The PDK used here is ASAP7 with modified .lib files: the timing, capacitance and power values were changed, while the .lef, .gds and wire RC files are unchanged. All results below are for the modified .lib, and differ from what the original PDK gives.

--- src/rtl/maze_pkg.sv ---
// Shared encodings for the maze solver: move directions and controller states.
package maze_pkg;

    localparam int DIR_W = 2;

    typedef enum logic [DIR_W-1:0] {
        DIR_UP    = 2'd0,
        DIR_RIGHT = 2'd1,
        DIR_DOWN  = 2'd2,
        DIR_LEFT  = 2'd3
    } dir_t;

    typedef enum logic [3:0] {
        ST_IDLE,
        ST_INIT,
        ST_CHECK,
        ST_PROBE,
        ST_WAIT,
        ST_BACKTRACK,
        ST_DONE,
        ST_REPLAY,
        ST_FAIL
    } state_t;

    // Direction counter runs 0..4; the extra value means "all four tried".
    function automatic logic [DIR_W:0] nextDir(input logic [DIR_W:0] d);
        return d + 3'd1;
    endfunction

endpackage

--- src/rtl/maze_dfs_ctrl_stack.sv ---
// Path LIFO for the maze solver: push/pop/clear plus an indexed read for replay.
module path_stack #(
    parameter int W        = 6,
    parameter int RW       = 2,
    parameter int DEPTH    = 256,
    localparam int CW      = $clog2(DEPTH + 1),
    localparam int IW      = (DEPTH > 1) ? $clog2(DEPTH) : 1
) (
    input  logic          clk,
    input  logic          rst,
    input  logic          clear,
    input  logic          push,
    input  logic [W-1:0]  pushData,
    input  logic          pop,
    output logic [W-1:0]  topData,
    output logic          full,
    output logic          empty,
    output logic [CW-1:0] count,
    input  logic [IW-1:0] rdIdx,
    output logic [RW-1:0] rdData
);

    logic [W-1:0]  mem [DEPTH];
    logic [CW-1:0] countReg;
    logic [IW-1:0] topIdx;

    assign full    = (countReg == CW'(DEPTH));
    assign empty   = (countReg == '0);
    assign count   = countReg;
    assign topIdx  = IW'(countReg - CW'(1));
    assign topData = mem[topIdx];
    // Replay only needs the low field of each entry (the move direction).
    assign rdData  = mem[rdIdx][RW-1:0];

    always_ff @(posedge clk) begin
        if (push && !full) begin
            mem[countReg[IW-1:0]] <= pushData;
        end
    end

    always_ff @(posedge clk or posedge rst) begin
        if (rst) begin
            countReg <= '0;
        end else if (clear) begin
            countReg <= '0;
        end else if (push && !full) begin
            countReg <= countReg + CW'(1);
        end else if (pop && !empty) begin
            countReg <= countReg - CW'(1);
        end
    end

endmodule

--- src/rtl/maze_dfs_ctrl.sv ---
// Depth-first maze solver: walks an external 1-bit map from (0,0) to the far
// corner, keeps the path on a LIFO and can replay it as a direction stream.
module maze_dfs_ctrl
    import maze_pkg::*;
#(
    parameter int X_W   = 4,
    parameter int Y_W   = 4,
    parameter int DEPTH = 256,
    localparam int A_W  = X_W + Y_W,
    localparam int PL_W = $clog2(DEPTH + 1)
) (
    input  logic            clk,
    input  logic            rst,
    input  logic            start,
    input  logic            run,
    output logic [A_W-1:0]  map_addr,
    output logic            map_rd,
    input  logic            map_rdata,
    output logic            map_wr,
    output logic            map_wdata,
    output logic [A_W-1:0]  cur_loc,
    output logic            busy,
    output logic            done,
    output logic            fail,
    output logic            overflow,
    output logic [PL_W-1:0] path_len,
    output logic            move_valid,
    output logic [1:0]      move_dir,
    output logic            path_end
);

    localparam int IW = (DEPTH > 1) ? $clog2(DEPTH) : 1;

    // Entry width follows the grid parameters, so the struct lives here.
    typedef struct packed {
        logic [A_W-1:0] loc;
        dir_t           dir;
    } stackEntry_t;

    state_t          stateReg, stateNext;
    logic [A_W-1:0]  curLocReg, curLocNext;
    logic [DIR_W:0]  dirReg, dirNext;
    logic            overflowReg, overflowNext;
    logic [PL_W-1:0] replayIdxReg, replayIdxNext;

    logic [X_W-1:0]  xPos;
    logic [Y_W-1:0]  yPos;
    logic            inBounds;
    logic [A_W-1:0]  nbrAddr;

    logic            stackClear, stackPush, stackPop;
    logic            stackFull, stackEmpty;
    logic [PL_W-1:0] stackCount;
    stackEntry_t     pushEntry, topEntry;
    logic [1:0]      replayDir;

    assign xPos      = curLocReg[X_W-1:0];
    assign yPos      = curLocReg[A_W-1:X_W];
    assign pushEntry = '{loc: curLocReg, dir: dir_t'(dirReg[DIR_W-1:0])};

    // Bounds are judged on the unwrapped coordinate before forming the address.
    always_comb begin
        inBounds = 1'b0;
        nbrAddr  = curLocReg;
        case (dir_t'(dirReg[DIR_W-1:0]))
            DIR_UP: begin
                inBounds = (yPos != '0);
                nbrAddr  = {yPos - Y_W'(1), xPos};
            end
            DIR_RIGHT: begin
                inBounds = (xPos != '1);
                nbrAddr  = {yPos, xPos + X_W'(1)};
            end
            DIR_DOWN: begin
                inBounds = (yPos != '1);
                nbrAddr  = {yPos + Y_W'(1), xPos};
            end
            DIR_LEFT: begin
                inBounds = (xPos != '0);
                nbrAddr  = {yPos, xPos - X_W'(1)};
            end
            default: ;
        endcase
    end

    path_stack #(
        .W     ($bits(stackEntry_t)),
        .RW    (DIR_W),
        .DEPTH (DEPTH)
    ) u_stack (
        .clk      (clk),
        .rst      (rst),
        .clear    (stackClear),
        .push     (stackPush),
        .pushData (pushEntry),
        .pop      (stackPop),
        .topData  (topEntry),
        .full     (stackFull),
        .empty    (stackEmpty),
        .count    (stackCount),
        .rdIdx    (replayIdxReg[IW-1:0]),
        .rdData   (replayDir)
    );

    always_ff @(posedge clk or posedge rst) begin
        if (rst) begin
            stateReg <= ST_IDLE;
        end else begin
            stateReg <= stateNext;
        end
    end

    always_ff @(posedge clk or posedge rst) begin
        if (rst) begin
            curLocReg    <= '0;
            dirReg       <= '0;
            overflowReg  <= 1'b0;
            replayIdxReg <= '0;
        end else begin
            curLocReg    <= curLocNext;
            dirReg       <= dirNext;
            overflowReg  <= overflowNext;
            replayIdxReg <= replayIdxNext;
        end
    end

    always_comb begin
        stateNext     = stateReg;
        curLocNext    = curLocReg;
        dirNext       = dirReg;
        overflowNext  = overflowReg;
        replayIdxNext = replayIdxReg;
        case (stateReg)
            ST_IDLE, ST_FAIL: begin
                if (start) stateNext = ST_INIT;
            end
            ST_INIT: begin
                curLocNext   = '0;
                dirNext      = '0;
                overflowNext = 1'b0;
                stateNext    = ST_CHECK;
            end
            ST_CHECK: begin
                stateNext = (&curLocReg) ? ST_DONE : ST_PROBE;
            end
            ST_PROBE: begin
                if (dirReg[DIR_W]) begin
                    stateNext = ST_BACKTRACK;
                end else if (!inBounds) begin
                    dirNext = nextDir(dirReg);
                end else begin
                    stateNext = ST_WAIT;
                end
            end
            ST_WAIT: begin
                if (map_rdata) begin
                    dirNext   = nextDir(dirReg);
                    stateNext = ST_PROBE;
                end else if (stackFull) begin
                    overflowNext = 1'b1;
                    stateNext    = ST_FAIL;
                end else begin
                    curLocNext = nbrAddr;
                    dirNext    = '0;
                    stateNext  = ST_CHECK;
                end
            end
            ST_BACKTRACK: begin
                if (stackEmpty) begin
                    stateNext = ST_FAIL;
                end else begin
                    curLocNext = topEntry.loc;
                    dirNext    = nextDir({1'b0, topEntry.dir});
                    stateNext  = ST_PROBE;
                end
            end
            ST_DONE: begin
                if (run) begin
                    replayIdxNext = '0;
                    stateNext     = ST_REPLAY;
                end else if (start) begin
                    stateNext = ST_INIT;
                end
            end
            ST_REPLAY: begin
                if (replayIdxReg == stackCount) begin
                    stateNext = ST_DONE;
                end else begin
                    replayIdxNext = replayIdxReg + PL_W'(1);
                end
            end
            default: stateNext = ST_IDLE;
        endcase
    end

    always_comb begin
        map_addr   = nbrAddr;
        map_rd     = 1'b0;
        map_wr     = 1'b0;
        map_wdata  = 1'b1;
        stackClear = 1'b0;
        stackPush  = 1'b0;
        stackPop   = 1'b0;
        move_valid = 1'b0;
        path_end   = 1'b0;
        case (stateReg)
            ST_INIT: begin
                map_addr   = '0;
                map_wr     = 1'b1;
                stackClear = 1'b1;
            end
            ST_PROBE: map_rd = !dirReg[DIR_W] && inBounds;
            ST_WAIT: begin
                map_wr    = !map_rdata && !stackFull;
                stackPush = !map_rdata && !stackFull;
            end
            ST_BACKTRACK: stackPop = !stackEmpty;
            ST_REPLAY: begin
                move_valid = (replayIdxReg != stackCount);
                path_end   = (replayIdxReg == stackCount);
            end
            default: ;
        endcase
    end

    assign move_dir = replayDir;
    assign cur_loc  = curLocReg;
    assign path_len = stackCount;
    assign overflow = overflowReg;
    assign done     = (stateReg == ST_DONE);
    assign fail     = (stateReg == ST_FAIL);
    assign busy     = !(stateReg inside {ST_IDLE, ST_DONE, ST_FAIL});

endmodule

--- config.mk ---
export PLATFORM = asap7
export DESIGN_NAME = maze_dfs_ctrl
export DESIGN_NICKNAME = d
export VERILOG_FILES = /design/src/rtl/maze_pkg.sv /design/src/rtl/maze_dfs_ctrl_stack.sv /design/src/rtl/maze_dfs_ctrl.sv
export SDC_FILE = /design/constraint.sdc
export NUM_CORES = 2
export LEC_CHECK = 0
export BUFFER_PORTS_ARGS = -buffer_cell BUFx2_ASAP7_75t_R
export CAP_MARGIN = 20
export CORE_ASPECT_RATIO = 1.5
export CORE_MARGIN = 1
export CORE_UTILIZATION = 45
export CORNER = TC
export CTS_BUF_LIST = BUFx8_ASAP7_75t_R
export DETAILED_ROUTE_END_ITERATION = 8
export GPL_ROUTABILITY_DRIVEN = 0
export PLACE_DENSITY = 0.71
export SYNTH_ARGS = -nofsm -noshare
export SYNTH_HDL_FRONTEND = slang
export SYNTH_SLANG_ARGS = --single-unit
export TC_NLDM_LIB_FILES = /design/modified/asap7sc7p5t_AO_RVT_TT_nldm_211120.lib /design/modified/asap7sc7p5t_INVBUF_RVT_TT_nldm_220122.lib /design/modified/asap7sc7p5t_OA_RVT_TT_nldm_211120.lib /design/modified/asap7sc7p5t_SIMPLE_RVT_TT_nldm_211120.lib /design/modified/asap7sc7p5t_SEQ_RVT_TT_nldm_220123.lib
--- constraint.sdc ---
# times in ps, capacitances in fF
create_clock -name clk -period 460 [get_ports clk]
set_input_delay 0 -clock clk [delete_from_list [all_inputs] [get_ports clk]]
set_output_delay 0 -clock clk [all_outputs]
set_load 1 [all_outputs]
--- asap7_excerpts/config.mk ---
# Some lines of asap7/config.mk
# The design's config.mk overrides what is set with ?=.
export DONT_USE_CELLS          = *x1p*_ASAP7* *xp*_ASAP7*
export DONT_USE_CELLS          += SDF* ICG*
export IO_PLACER_H             ?= M4
export IO_PLACER_V             ?= M5
export MIN_ROUTING_LAYER       ?= M2
export MIN_CLK_ROUTING_LAYER   ?= M4
export MAX_ROUTING_LAYER       ?= M7
--- asap7_excerpts/tech.lef ---
# Some lines of asap7/lef/asap7_tech_1x_201209.lef
LAYER M1
  TYPE ROUTING ;
  DIRECTION VERTICAL ;
  PITCH 0.036 ;
  WIDTH 0.018 ;
END M1
LAYER M2
  TYPE ROUTING ;
  DIRECTION HORIZONTAL ;
  WIDTH 0.018 ;
  PITCH 0.045 0.036 ;
END M2
LAYER M3
  TYPE ROUTING ;
  DIRECTION VERTICAL ;
  PITCH 0.036 ;
  WIDTH 0.018 ;
END M3
LAYER M4
  TYPE ROUTING ;
  DIRECTION HORIZONTAL ;
  PITCH 0.048 ;
  WIDTH 0.024 ;
END M4
LAYER M5
  TYPE ROUTING ;
  DIRECTION VERTICAL ;
  PITCH 0.048 ;
  WIDTH 0.024 ;
END M5
LAYER M6
  TYPE ROUTING ;
  DIRECTION HORIZONTAL ;
  PITCH 0.064 ;
  WIDTH 0.032 ;
END M6
LAYER M7
  TYPE ROUTING ;
  DIRECTION VERTICAL ;
  PITCH 0.064 ;
  WIDTH 0.032 ;
  TYPE ROUTING ;
  DIRECTION VERTICAL ;
END M7
# Some lines of asap7/lef/asap7sc7p5t_28_R_1x_220121a.lef
SITE asap7sc7p5t
  CLASS CORE ;
  SIZE 0.054 BY 0.270 ;
END asap7sc7p5t
--- asap7_excerpts/setRC.tcl ---
# Some lines of asap7/setRC.tcl
# kohm/um and fF/um, for estimates until the routed wires are extracted.
set_layer_rc -layer M2 -resistance 4.62311E-02 -capacitance 1.84542E-01
set_layer_rc -layer M3 -resistance 3.63251E-02 -capacitance 1.53955E-01
set_layer_rc -layer M4 -resistance 2.03083E-02 -capacitance 1.89434E-01
set_layer_rc -layer M5 -resistance 1.93005E-02 -capacitance 1.71593E-01
set_layer_rc -layer M6 -resistance 1.18619E-02 -capacitance 1.76146E-01
set_layer_rc -layer M7 -resistance 1.25311E-02 -capacitance 1.47030E-01
set_wire_rc -signal -resistance 3.23151E-02 -capacitance 1.73323E-01
set_wire_rc -clock -resistance 5.13971E-02 -capacitance 1.44549E-01
--- asap7_excerpts/modified/cells.lib ---
/* modified .lib (not the original values) */
/* An excerpt, not the whole library; the values are the modified ones that the flow read. Cells:
   for some kinds of gate, the type with the most instances after synthesis. It also covers part of
   the worst setup path after synthesis. Some of that path's arcs have their delay table, with only
   the index points near the path's slews and loads. Further tables are examples, with their first
   few index points only. Units and nominal conditions, the same in each file, are given once. Other
   cells, attributes and tables are omitted. */
/* /design/modified/asap7sc7p5t_AO_RVT_TT_nldm_211120.lib (modified) */
library (asap7sc7p5t_AO_RVT_TT_nldm_211120) {
  delay_model : table_lookup;
  capacitive_load_unit (1,ff);
  leakage_power_unit : "1pW";
  time_unit : "1ps";
  voltage_unit : "1V";
  nom_voltage : 0.7;
  lu_table_template (delay_template_7x7_x1) {
    variable_1 : input_net_transition;
    variable_2 : total_output_net_capacitance;
  }
  cell (AO21x1_ASAP7_75t_R) {
    area : 0.08748;
    leakage_power () {
      value : 69.1598;
    }
    pin (Y) {
      direction : output;
      function : "(A1 * A2) + (B)";
      max_capacitance : 46.08;
      timing () {
        related_pin : "A1";
        timing_sense : positive_unate;
        timing_type : combinational;
        cell_rise (delay_template_7x7_x1) {
          index_1 ("5, 10, 20");
          index_2 ("0.72, 1.44, 2.88");
          values ( \
            "15.4822, 18.521, 24.0427", \
            "16.511, 19.5483, 25.0649", \
            "18.4006, 21.4412, 26.9691" \
          );
        }
      }
    }
    pin (A1) {
      direction : input;
      capacitance : 0.533784;
    }
    pin (A2) {
      direction : input;
      capacitance : 0.547219;
    }
    pin (B) {
      direction : input;
      capacitance : 0.547908;
    }
  }
}
/* /design/modified/asap7sc7p5t_INVBUF_RVT_TT_nldm_220122.lib (modified) */
library (asap7sc7p5t_INVBUF_RVT_TT_nldm_211120) {
  lu_table_template (delay_template_7x7_x1) {
    variable_1 : input_net_transition;
    variable_2 : total_output_net_capacitance;
  }
  cell (BUFx2_ASAP7_75t_R) {
    area : 0.0729;
    leakage_power () {
      value : 113.234;
    }
    pin (Y) {
      direction : output;
      function : "A";
      max_capacitance : 92.16;
    }
    pin (A) {
      direction : input;
      capacitance : 0.528936;
    }
  }
  cell (BUFx3_ASAP7_75t_R) {
    area : 0.08748;
    pin (Y) {
      direction : output;
      function : "A";
      max_capacitance : 92.16;
      timing () {
        related_pin : "A";
        timing_sense : positive_unate;
        timing_type : combinational;
        cell_rise (delay_template_7x7_x1) {
          index_1 ("10, 20, 40, 80");
          index_2 ("1.44, 2.88, 5.76, 11.52");
          values ( \
            "13.3442, 15.2124, 18.503, 24.6531", \
            "15.9115, 17.7611, 21.0296, 27.1137", \
            "19.9891, 21.8938, 25.217, 31.3778", \
            "25.493, 27.5013, 30.8553, 37.0209" \
          );
        }
      }
    }
    pin (A) {
      direction : input;
      capacitance : 0.623294;
    }
  }
  cell (INVx1_ASAP7_75t_R) {
    area : 0.04374;
    leakage_power () {
      value : 30.1837;
    }
    pin (Y) {
      direction : output;
      function : "!A";
      max_capacitance : 46.08;
      timing () {
        related_pin : "A";
        timing_sense : negative_unate;
        timing_type : combinational;
        cell_rise (delay_template_7x7_x1) {
          index_1 ("5, 10");
          index_2 ("0.72, 1.44");
          values ( \
            "7.04529, 10.0381", \
            "8.87335, 11.8482" \
          );
        }
      }
    }
    pin (A) {
      direction : input;
      capacitance : 0.756312;
    }
  }
}
/* /design/modified/asap7sc7p5t_OA_RVT_TT_nldm_211120.lib (modified) */
library (asap7sc7p5t_OA_RVT_TT_nldm_211120) {
  lu_table_template (delay_template_7x7_x1) {
    variable_1 : input_net_transition;
    variable_2 : total_output_net_capacitance;
  }
  power_lut_template (power_template_7x7_x1) {
    variable_1 : input_transition_time;
    variable_2 : total_output_net_capacitance;
  }
  cell (OA21x2_ASAP7_75t_R) {
    area : 0.10206;
    leakage_power () {
      value : 161.818;
    }
    pin (Y) {
      direction : output;
      function : "(A1 * B) + (A2 * B)";
      max_capacitance : 92.16;
      timing () {
        related_pin : "A2";
        timing_sense : positive_unate;
        timing_type : combinational;
        cell_rise (delay_template_7x7_x1) {
          index_1 ("10, 20, 40");
          index_2 ("1.44, 2.88, 5.76");
          values ( \
            "16.9084, 19.7372, 24.6344", \
            "19.3128, 22.1675, 27.0599", \
            "23.4526, 26.3464, 31.2752" \
          );
        }
      }
      internal_power () {
        related_pin : "B";
        when : "(!A1 * A2)";
        rise_power (power_template_7x7_x1) {
          index_1 ("5, 10, 20");
          index_2 ("1.44, 2.88");
          values ( \
            "0.151036, 0.158335", \
            "0.147816, 0.154895", \
            "0.144177, 0.147455" \
          );
        }
      }
    }
    pin (A1) {
      direction : input;
      capacitance : 0.665621;
    }
    pin (A2) {
      direction : input;
      capacitance : 0.701869;
    }
    pin (B) {
      direction : input;
      capacitance : 0.687185;
    }
  }
}
/* /design/modified/asap7sc7p5t_SIMPLE_RVT_TT_nldm_211120.lib (modified) */
library (asap7sc7p5t_SIMPLE_RVT_TT_nldm_211120) {
  lu_table_template (delay_template_7x7_x1) {
    variable_1 : input_net_transition;
    variable_2 : total_output_net_capacitance;
  }
  power_lut_template (power_template_7x7_x1) {
    variable_1 : input_transition_time;
    variable_2 : total_output_net_capacitance;
  }
  cell (AND2x4_ASAP7_75t_R) {
    area : 0.1458;
    pin (Y) {
      direction : output;
      function : "(A * B)";
      max_capacitance : 184.32;
      timing () {
        related_pin : "B";
        timing_sense : positive_unate;
        timing_type : combinational;
        cell_rise (delay_template_7x7_x1) {
          index_1 ("20, 40");
          index_2 ("2.88, 5.76");
          values ( \
            "26.4161, 30.4515", \
            "31.948, 36.0844" \
          );
        }
      }
    }
    pin (A) {
      direction : input;
      capacitance : 0.992135;
    }
    pin (B) {
      direction : input;
      capacitance : 0.956824;
    }
  }
  cell (AND3x1_ASAP7_75t_R) {
    area : 0.08748;
    leakage_power () {
      value : 47.3572;
    }
    pin (Y) {
      direction : output;
      function : "(A * B * C)";
      max_capacitance : 46.08;
    }
    pin (A) {
      direction : input;
      capacitance : 0.572062;
    }
    pin (B) {
      direction : input;
      capacitance : 0.536425;
    }
    pin (C) {
      direction : input;
      capacitance : 0.535721;
    }
  }
  cell (FAx1_ASAP7_75t_R) {
    area : 0.20412;
    leakage_power () {
      value : 116.704;
    }
    pin (CON) {
      direction : output;
      function : "(!A * !B) + (!A * !CI) + (!B * !CI)";
      max_capacitance : 46.08;
      timing () {
        related_pin : "A";
        timing_sense : negative_unate;
        timing_type : combinational;
        cell_rise (delay_template_7x7_x1) {
          index_1 ("5, 10");
          index_2 ("0.72, 1.44");
          values ( \
            "17.6807, 22.8672", \
            "19.1534, 24.3895" \
          );
        }
      }
    }
    pin (SN) {
      direction : output;
      function : "(A * B * !CI) + (A * !B * CI) + (!A * B * CI) + (!A * !B * !CI)";
      max_capacitance : 46.08;
    }
    pin (A) {
      direction : input;
      capacitance : 2.66736;
    }
    pin (B) {
      direction : input;
      capacitance : 2.9152;
    }
    pin (CI) {
      direction : input;
      capacitance : 2.18191;
    }
  }
  cell (NAND2x1_ASAP7_75t_R) {
    area : 0.08748;
    leakage_power () {
      value : 55.6537;
    }
    pin (Y) {
      direction : output;
      function : "(!A) + (!B)";
      max_capacitance : 46.08;
      internal_power () {
        related_pin : "B";
        rise_power (power_template_7x7_x1) {
          index_1 ("5, 10");
          index_2 ("0.72, 1.44");
          values ( \
            "0.168689, 0.175399", \
            "0.162052, 0.16731" \
          );
        }
      }
    }
    pin (A) {
      direction : input;
      capacitance : 0.960478;
    }
    pin (B) {
      direction : input;
      capacitance : 0.960621;
    }
  }
  cell (NAND2x2_ASAP7_75t_R) {
    area : 0.1458;
    pin (Y) {
      direction : output;
      function : "(!A) + (!B)";
      max_capacitance : 92.16;
      timing () {
        related_pin : "B";
        timing_sense : negative_unate;
        timing_type : combinational;
        cell_fall (delay_template_7x7_x1) {
          index_1 ("10, 20");
          index_2 ("2.88, 5.76, 11.52");
          values ( \
            "14.4475, 20.2613, 31.6854", \
            "18.3189, 24.6761, 35.9912" \
          );
        }
      }
    }
    pin (A) {
      direction : input;
      capacitance : 1.86439;
    }
    pin (B) {
      direction : input;
      capacitance : 1.97833;
    }
  }
  cell (NOR2x1_ASAP7_75t_R) {
    area : 0.08748;
    leakage_power () {
      value : 43.4933;
    }
    pin (Y) {
      direction : output;
      function : "(!A * !B)";
      max_capacitance : 46.08;
      timing () {
        related_pin : "A";
        timing_sense : negative_unate;
        timing_type : combinational;
        cell_rise (delay_template_7x7_x1) {
          index_1 ("5, 10, 20");
          index_2 ("0.72, 1.44");
          values ( \
            "11.6802, 15.211", \
            "13.5724, 17.1312", \
            "16.5768, 20.5368" \
          );
        }
      }
    }
    pin (A) {
      direction : input;
      capacitance : 1.472;
    }
    pin (B) {
      direction : input;
      capacitance : 1.49525;
    }
  }
  cell (OR3x1_ASAP7_75t_R) {
    area : 0.08748;
    leakage_power () {
      value : 72.1141;
    }
    pin (Y) {
      direction : output;
      function : "(A) + (B) + (C)";
      max_capacitance : 46.08;
      timing () {
        related_pin : "A";
        timing_sense : positive_unate;
        timing_type : combinational;
        cell_rise (delay_template_7x7_x1) {
          index_1 ("5, 10, 20");
          index_2 ("0.72, 1.44");
          values ( \
            "9.57938, 11.7828", \
            "10.7859, 12.9851", \
            "12.8559, 15.0605" \
          );
        }
      }
    }
    pin (A) {
      direction : input;
      capacitance : 0.63883;
    }
    pin (B) {
      direction : input;
      capacitance : 0.597307;
    }
    pin (C) {
      direction : input;
      capacitance : 0.597616;
    }
  }
  cell (TIEHIx1_ASAP7_75t_R) {
    area : 0.04374;
    leakage_power () {
      value : 0.517331;
    }
    pin (H) {
      direction : output;
      function : "1";
    }
  }
  cell (XNOR2x2_ASAP7_75t_R) {
    area : 0.16038;
    leakage_power () {
      value : 219.979;
    }
    pin (Y) {
      direction : output;
      function : "(A * B) + (!A * !B)";
      max_capacitance : 92.16;
      timing () {
        related_pin : "A";
        timing_sense : positive_unate;
        timing_type : combinational;
        when : "B";
        cell_rise (delay_template_7x7_x1) {
          index_1 ("5, 10");
          index_2 ("1.44, 2.88");
          values ( \
            "22.1207, 25.8538", \
            "23.287, 27.0197" \
          );
        }
      }
    }
    pin (A) {
      direction : input;
      capacitance : 1.17691;
    }
    pin (B) {
      direction : input;
      capacitance : 1.13782;
    }
  }
}
/* /design/modified/asap7sc7p5t_SEQ_RVT_TT_nldm_220123.lib (modified) */
library (asap7sc7p5t_SEQ_RVT_TT_nldm_220123) {
  lu_table_template (delay_template_7x7) {
    variable_1 : input_net_transition;
    variable_2 : total_output_net_capacitance;
  }
  power_lut_template (passive_power_template_7x1) {
    variable_1 : input_transition_time;
  }
  cell (DFFASRHQNx1_ASAP7_75t_R) {
    area : 0.37908;
    pin (QN) {
      direction : output;
      function : "IQN";
      max_capacitance : 46.08;
      timing () {
        related_pin : "CLK";
        timing_sense : non_unate;
        timing_type : rising_edge;
        cell_rise (delay_template_7x7) {
          index_1 ("5, 10");
          index_2 ("1.44, 2.88, 5.76");
          values ( \
            "71.7202, 82.552, 100.468", \
            "73.9084, 84.7476, 102.665" \
          );
        }
      }
    }
    pin (CLK) {
      direction : input;
      capacitance : 0.476786;
    }
    pin (D) {
      direction : input;
      capacitance : 0.578529;
    }
    pin (RESETN) {
      direction : input;
      capacitance : 0.761984;
    }
    pin (SETN) {
      direction : input;
      capacitance : 1.11183;
    }
    ff (IQN,IQNN) {
      clear : "!SETN";
      clocked_on : "CLK";
      next_state : "!D";
      preset : "!RESETN";
    }
  }
  cell (DFFHQNx1_ASAP7_75t_R) {
    area : 0.2916;
    leakage_power () {
      value : 105.679;
    }
    pin (QN) {
      direction : output;
      function : "IQN";
      max_capacitance : 46.08;
    }
    pin (CLK) {
      direction : input;
      capacitance : 0.488978;
      internal_power () {
        when : "(!D * !QN)";
        fall_power (passive_power_template_7x1) {
          index_1 ("5, 10, 20");
          values ( \
            "0.4935, 0.490548, 0.485475" \
          );
        }
      }
    }
    pin (D) {
      direction : input;
      capacitance : 0.575587;
    }
    ff (IQN,IQNN) {
      clocked_on : "CLK";
      next_state : "!D";
    }
  }
}
(results with the modified .lib)
## Cells and area after synthesis, for the excerpt's cell types

Cells by type:

| cell type | count | total area (um^2) |
|---|---|---|
| NAND2x1 | 2786 | 243.719 |
| OA21x2 | 2631 | 268.520 |
| DFFHQNx1 | 2560 | 746.496 |
| AO21x1 | 1497 | 130.958 |
| BUFx2 | 1471 | 107.236 |
| INVx1 | 1297 | 56.731 |
| OR3x1 | 955 | 83.543 |
| AND3x1 | 209 | 18.283 |
| NOR2x1 | 130 | 11.372 |
| BUFx3 | 55 | 4.811 |
| NAND2x2 | 52 | 7.582 |
| DFFASRHQNx1 | 34 | 12.889 |
| XNOR2x2 | 25 | 4.010 |
| AND2x4 | 4 | 0.583 |
| FAx1 | 2 | 0.408 |
| TIEHIx1 | 1 | 0.044 |
| other types (28) | 1944 | 223.380 |
| total | 15653 | 1920.565 |

## Cell delays on the worst setup path before layout

Ideal clock, no wire load.

| start of the path | value |
|---|---|
| kind | reg2reg |
| clock arrival at the launching flip-flop | 0.0 ps |

Arc by arc:

| cell type | timing arc | transitions | input slew (ps) | fanout | load (fF) | arc delay (ps) | output arrival (ps) |
|---|---|---|---|---|---|---|---|
| DFFASRHQNx1 | CLK to QN | rise to rise | 0.0 | 5 | 2.90 | 80.5 | 80.5 |
| AND4x1 | A to Y | rise to rise | 50.2 | 1 | 0.62 | 41.4 | 121.9 |
| BUFx3 | A to Y | rise to rise | 16.5 | 6 | 4.85 | 19.1 | 141.0 |
| AND4x2 | D to Y | rise to rise | 14.4 | 4 | 4.19 | 51.7 | 192.6 |
| AND2x4 | B to Y | rise to rise | 33.2 | 3 | 3.34 | 30.7 | 223.3 |
| NAND2x2 | B to Y | rise to fall | 15.2 | 5 | 3.47 | 17.7 | 241.0 |
| AND2x4 | A to Y | fall to fall | 24.2 | 6 | 3.76 | 30.6 | 271.7 |
| AND3x2 | C to Y | fall to fall | 14.0 | 6 | 5.45 | 32.3 | 304.0 |
| AND2x4 | B to Y | fall to fall | 24.8 | 1 | 2.32 | 27.7 | 331.7 |
| BUFx12f | A to Y | fall to fall | 10.2 | 8 | 13.70 | 16.6 | 348.3 |
| NAND2x2 | B to Y | fall to rise | 10.6 | 10 | 9.26 | 36.5 | 384.8 |
| BUFx3 | A to Y | rise to rise | 69.0 | 10 | 7.01 | 30.6 | 415.4 |
| OA21x2 | A2 to Y | rise to rise | 20.3 | 1 | 0.58 | 17.7 | 433.1 |

| end of the path | value |
|---|---|
| arrival time | 433.1 ps |
| required time | 441.6 ps |
| setup slack | 8.5 ps |

(results with the modified .lib)
==> results by group <==
Outcome
  • Status: finished with violations
  • Failing checks: slew limit, setup timing

Clocking
  • Clk slew on worst S/H paths: 13 ps
  • Clock Tree Buf Depth: 4
  • Clk root buf: BUFx8
  • Clock sinks: 2,594
  • Worst skew pair latency: 109 ps
  • TritonCTS buffer count: 298
  • CTS tree: done
  • CTS H-tree depth: 5

Worst setup path
  • Crit-path max FO: 8
  • Worst r2r path cells: 12
  • Startpoint Class: flop
  • Setup Crit Path Kind: flop to output port
  • Critical path endpoint category: output port
  • Worst EP arrival: 526 ps
  • Worst r2r src: u_stack.count[1]$_DFFE_PP0P_
  • Required @ worst endpoint: 460 ps
  • Reg2reg setup slack: -61 ps
  • Critical Path Start: replayIdxReg[1]$_DFFE_PP0P_
  • Reg2Reg Capture Point: cur_loc[3]$_DFFE_PP0P_

Routing
  • Routed length on M2: 17,000 um
  • 1st-iter DRT viols: 3,444
  • DR pass1 iterations: 6
  • M3 routed WL: 29,300 um
  • Post-route DRC: 0
  • M4 wire length: 6700 um
  • Via density: 8.68
  • Avg WL per Cell: 3.30 um
  • DRT antenna net count: 0
  • Via total after detailed routing: 147,000
  • WL final: 56,100 um

Timing
  • Final Slew Violations: 109
  • Final Critical Period: 526 ps
  • Rel. slew slack: -38.5%
  • # setup viols final: 866
  • Clock Skew: 10.9 ps
  • Worst hold slack: 32.9 ps
  • PnR worst setup slack: -66.2 ps
  • Period utilisation layout: 114%
  • Hold Fails Final Rpt: 0
  • Final setup TNS: -10,747 ps
  • Worst-margin pin slew: 443 ps
  • RSZ-0062 raised after global routing: yes
  • Fmax: 1900 MHz

Pwr
  • Maximum vdd drop: 0.00702 V
  • Logic pwr share: 55.5%
  • Net Sw Frac: 42.1%
  • Clock share of power: 19.4%
  • Sequential power share: 25.1%
  • PD cells: 12,400 nW/um^2
  • Leak pwr: 1600 nW
  • Net Switching: 0.0109 W
  • Internal power: 0.0150 W

Placement
  • Placed Cells incl. Taps: 16,200
  • PortBufs: 39
  • Post-DP HPWL: 37,300 um
  • Pre-CTS setup slack: -24.2 ps

Synth
  • Synth async-reset ratio: 1.31%
  • Post-synthesis instance area: 1920 um^2
  • Main flop type after synthesis: DFFHQNx1
  • Syn Inst Count: 15,700
  • Syn. warnings: 1
  • Synth unique cells: 44
  • Avg Inst Size Synth: 0.123 um^2
  • Seq/Total Area, Yosys: 39.5%
  • Seq cells post-synth: 2,594

Final layout
  • Post-Layout Cell Count: 17,000
  • Most common cell after layout, fill and taps aside: OA21x2
  • Final nets: 15,900
  • Fin util: 49.3%
  • Share of layout cells above drive strength 1: 40.8%
  • Area grow syn2layout: 9.28%
  • Antenna fix cells: 0
  • Most frequent cells in the layout: 2,631 x OA21x2, 2,566 x NAND2x1, 2,560 x DFFHQNx1

Die
  • Chip height: 82.0 um
  • Die width: 55.3 um
  • Rows: 296
  • Core area: 4260 um^2
  • Die footprint: 4540 um^2
  • Io pins: 41
  • Starting Density: 45.1%

Hold path
  • Worst hold path startpoint: start
  • Hold endpoint: stateReg[3]$_DFFE_PP0P_
  • Hold Path Depth: 13
  • Worst min path class: input port to flop

Global routing
  • First-pass GRT wire length: 78,000 um
  • Vias in the first global route: 126,000
  • Total GRT Usage: 13.9%
  • Global route total overflow: 0
  • Largest net degree at the start of global routing: 158

Job
  • Max-cap viol count: 0
==> worst max path at each step <==
stage / end / slack (ps) / cells after the start
finish: move_dir[0] / -66 / 14
floorplan: u_stack.mem[16][0]$_DFFE_PP_ / 9 / 12
CTS: move_dir[0] / -73 / 14
global placement: cur_loc[3]$_DFFE_PP0P_ / -24 / 15
global route: cur_loc[3]$_DFFE_PP0P_ / -76 / 12
detailed placement: cur_loc[3]$_DFFE_PP0P_ / -24 / 15
==> power by group through the flow <==
stage / combinational [W] / sequential (W) / clock [W]
detailed placement: 0.0132 / 0.00666 / 0
CTS: 0.0136 / 0.00651 / 0.00501
floorplan: 0.00981 / 0.00663 / 0
global placement: 0.0132 / 0.00666 / 0
finish: 0.0144 / 0.00651 / 0.00503
global route: 0.0146 / 0.00652 / 0.00523
==> worst max-delay path, cell delays in order, from the launching register on <==
cell         delay (ps)
DFFASRHQNx1          69
BUFx3                19
BUFx12f              14
BUFx12f              18
BUFx16f              17
NAND2x2              14
OA211x2              30
OR3x1                21
AND3x1               24
OR3x1                26
AND3x1               21
OR4x1                34
AND3x4               37
AO21x2               30
BUFx3                18
==> logic make-up after synthesis <==
logic type,Yosys count,synth area share [%]
AO/OA/AOI/OAI,5716,30.6
AND/OR/NAND/NOR,4454,20.5
buffers and inverters,2850,9.01
flip-flops,2594,39.5
XOR/XNOR,36,0.301
adder cells (fa/ha/maj),2,0.0213
other,1,0.00228
==> synth_stat cells (4+ instances only) <==
master	instances	area (um^2)
OR3x1	955	83.5
NOR2x1	130	11.4
XNOR2x2	25	4.01
AO21x1	1497	131
AOI211x1	8	1.40
OAI22x1	29	4.23
OA22x2	6	0.875
AND3x1	209	18.3
BUFx2	1471	107
OR4x1	40	4.08
AOI22x1	4	0.583
AND2x2	176	15.4
AND2x4	4	0.583
OA211x2	1399	163
OAI21x1	40	4.67
BUFx6f	12	1.75
OR5x1	10	1.17
NAND2x1	2786	244
BUFx3	55	4.81
OA21x2	2631	269
OR2x2	67	5.86
XOR2x2	11	1.76
NAND2x2	52	7.58
AO33x2	5	0.729
BUFx12f	6	1.57
AND5x1	4	0.467
BUFx4f	8	0.933
AND4x1	17	1.74
AO221x1	23	3.35
AO32x1	47	5.48
DFFASRHQNx1	34	12.9
DFFHQNx1	2560	746
INVx1	1297	56.7
AOI21x1	17	1.98
OA33x2	6	0.875
==> sequential cells by signal, summed over array words and instances (netlist names) <==
signal	cells
cur_loc	8
u_stack.count	9
stateReg	4
overflow	1
u_stack.mem	2560
dirReg	3
replayIdxReg	9
==> per-stage QoR <==
step | cell area, um^2 | power (W)
2_1_floorplan | 1920 | 0.0164
6_report | 2100 | 0.0259
3_5_place_dp | 1960 | 0.0198
4_1_cts | 2060 | 0.0251
5_1_grt | 2100 | 0.0264
3_3_place_gp | 1960 | 0.0198
==> area by class of cell <==
type	instances	area, um^2
repair buffers	1487	180
inverters	1298	57.6
fillers	21100	2160
tie cells	35	1.53
clock buffers	363	63.5
flip-flops and latches	2594	759
well taps	890	26.0
multi-input cells	10200	1010
clock inverters	116	5.73
==> repair_timing <==
action / CTS / global route
pin swaps: 48 / 224
hold endpoints to repair: 80 / 0
gates cloned: 22 / 63
setup endpoints to repair: 457 / 907
hold buffers: 42 / 0
setup buffers: 73 / 118
gates resized for setup: 194 / 498
==> routing by layer <==
| metal | vias to the layer above | share of wire (%) | GRT usage [%] |
|---|---|---|---|
| M5 | 38 | 5.4 | 4.75 |
| M7 | - | 0.091 | 0.152 |
| M3 | 10300 | 52 | 31.0 |
| M4 | 1285 | 12 | 2.93 |
| M6 | 12 | 0.061 | 0.0149 |
| M2 | 82400 | 30 | 28.3 |
| M1 | 53500 | - | - |
No activity file was read; power rests on OpenSTA's default activity.
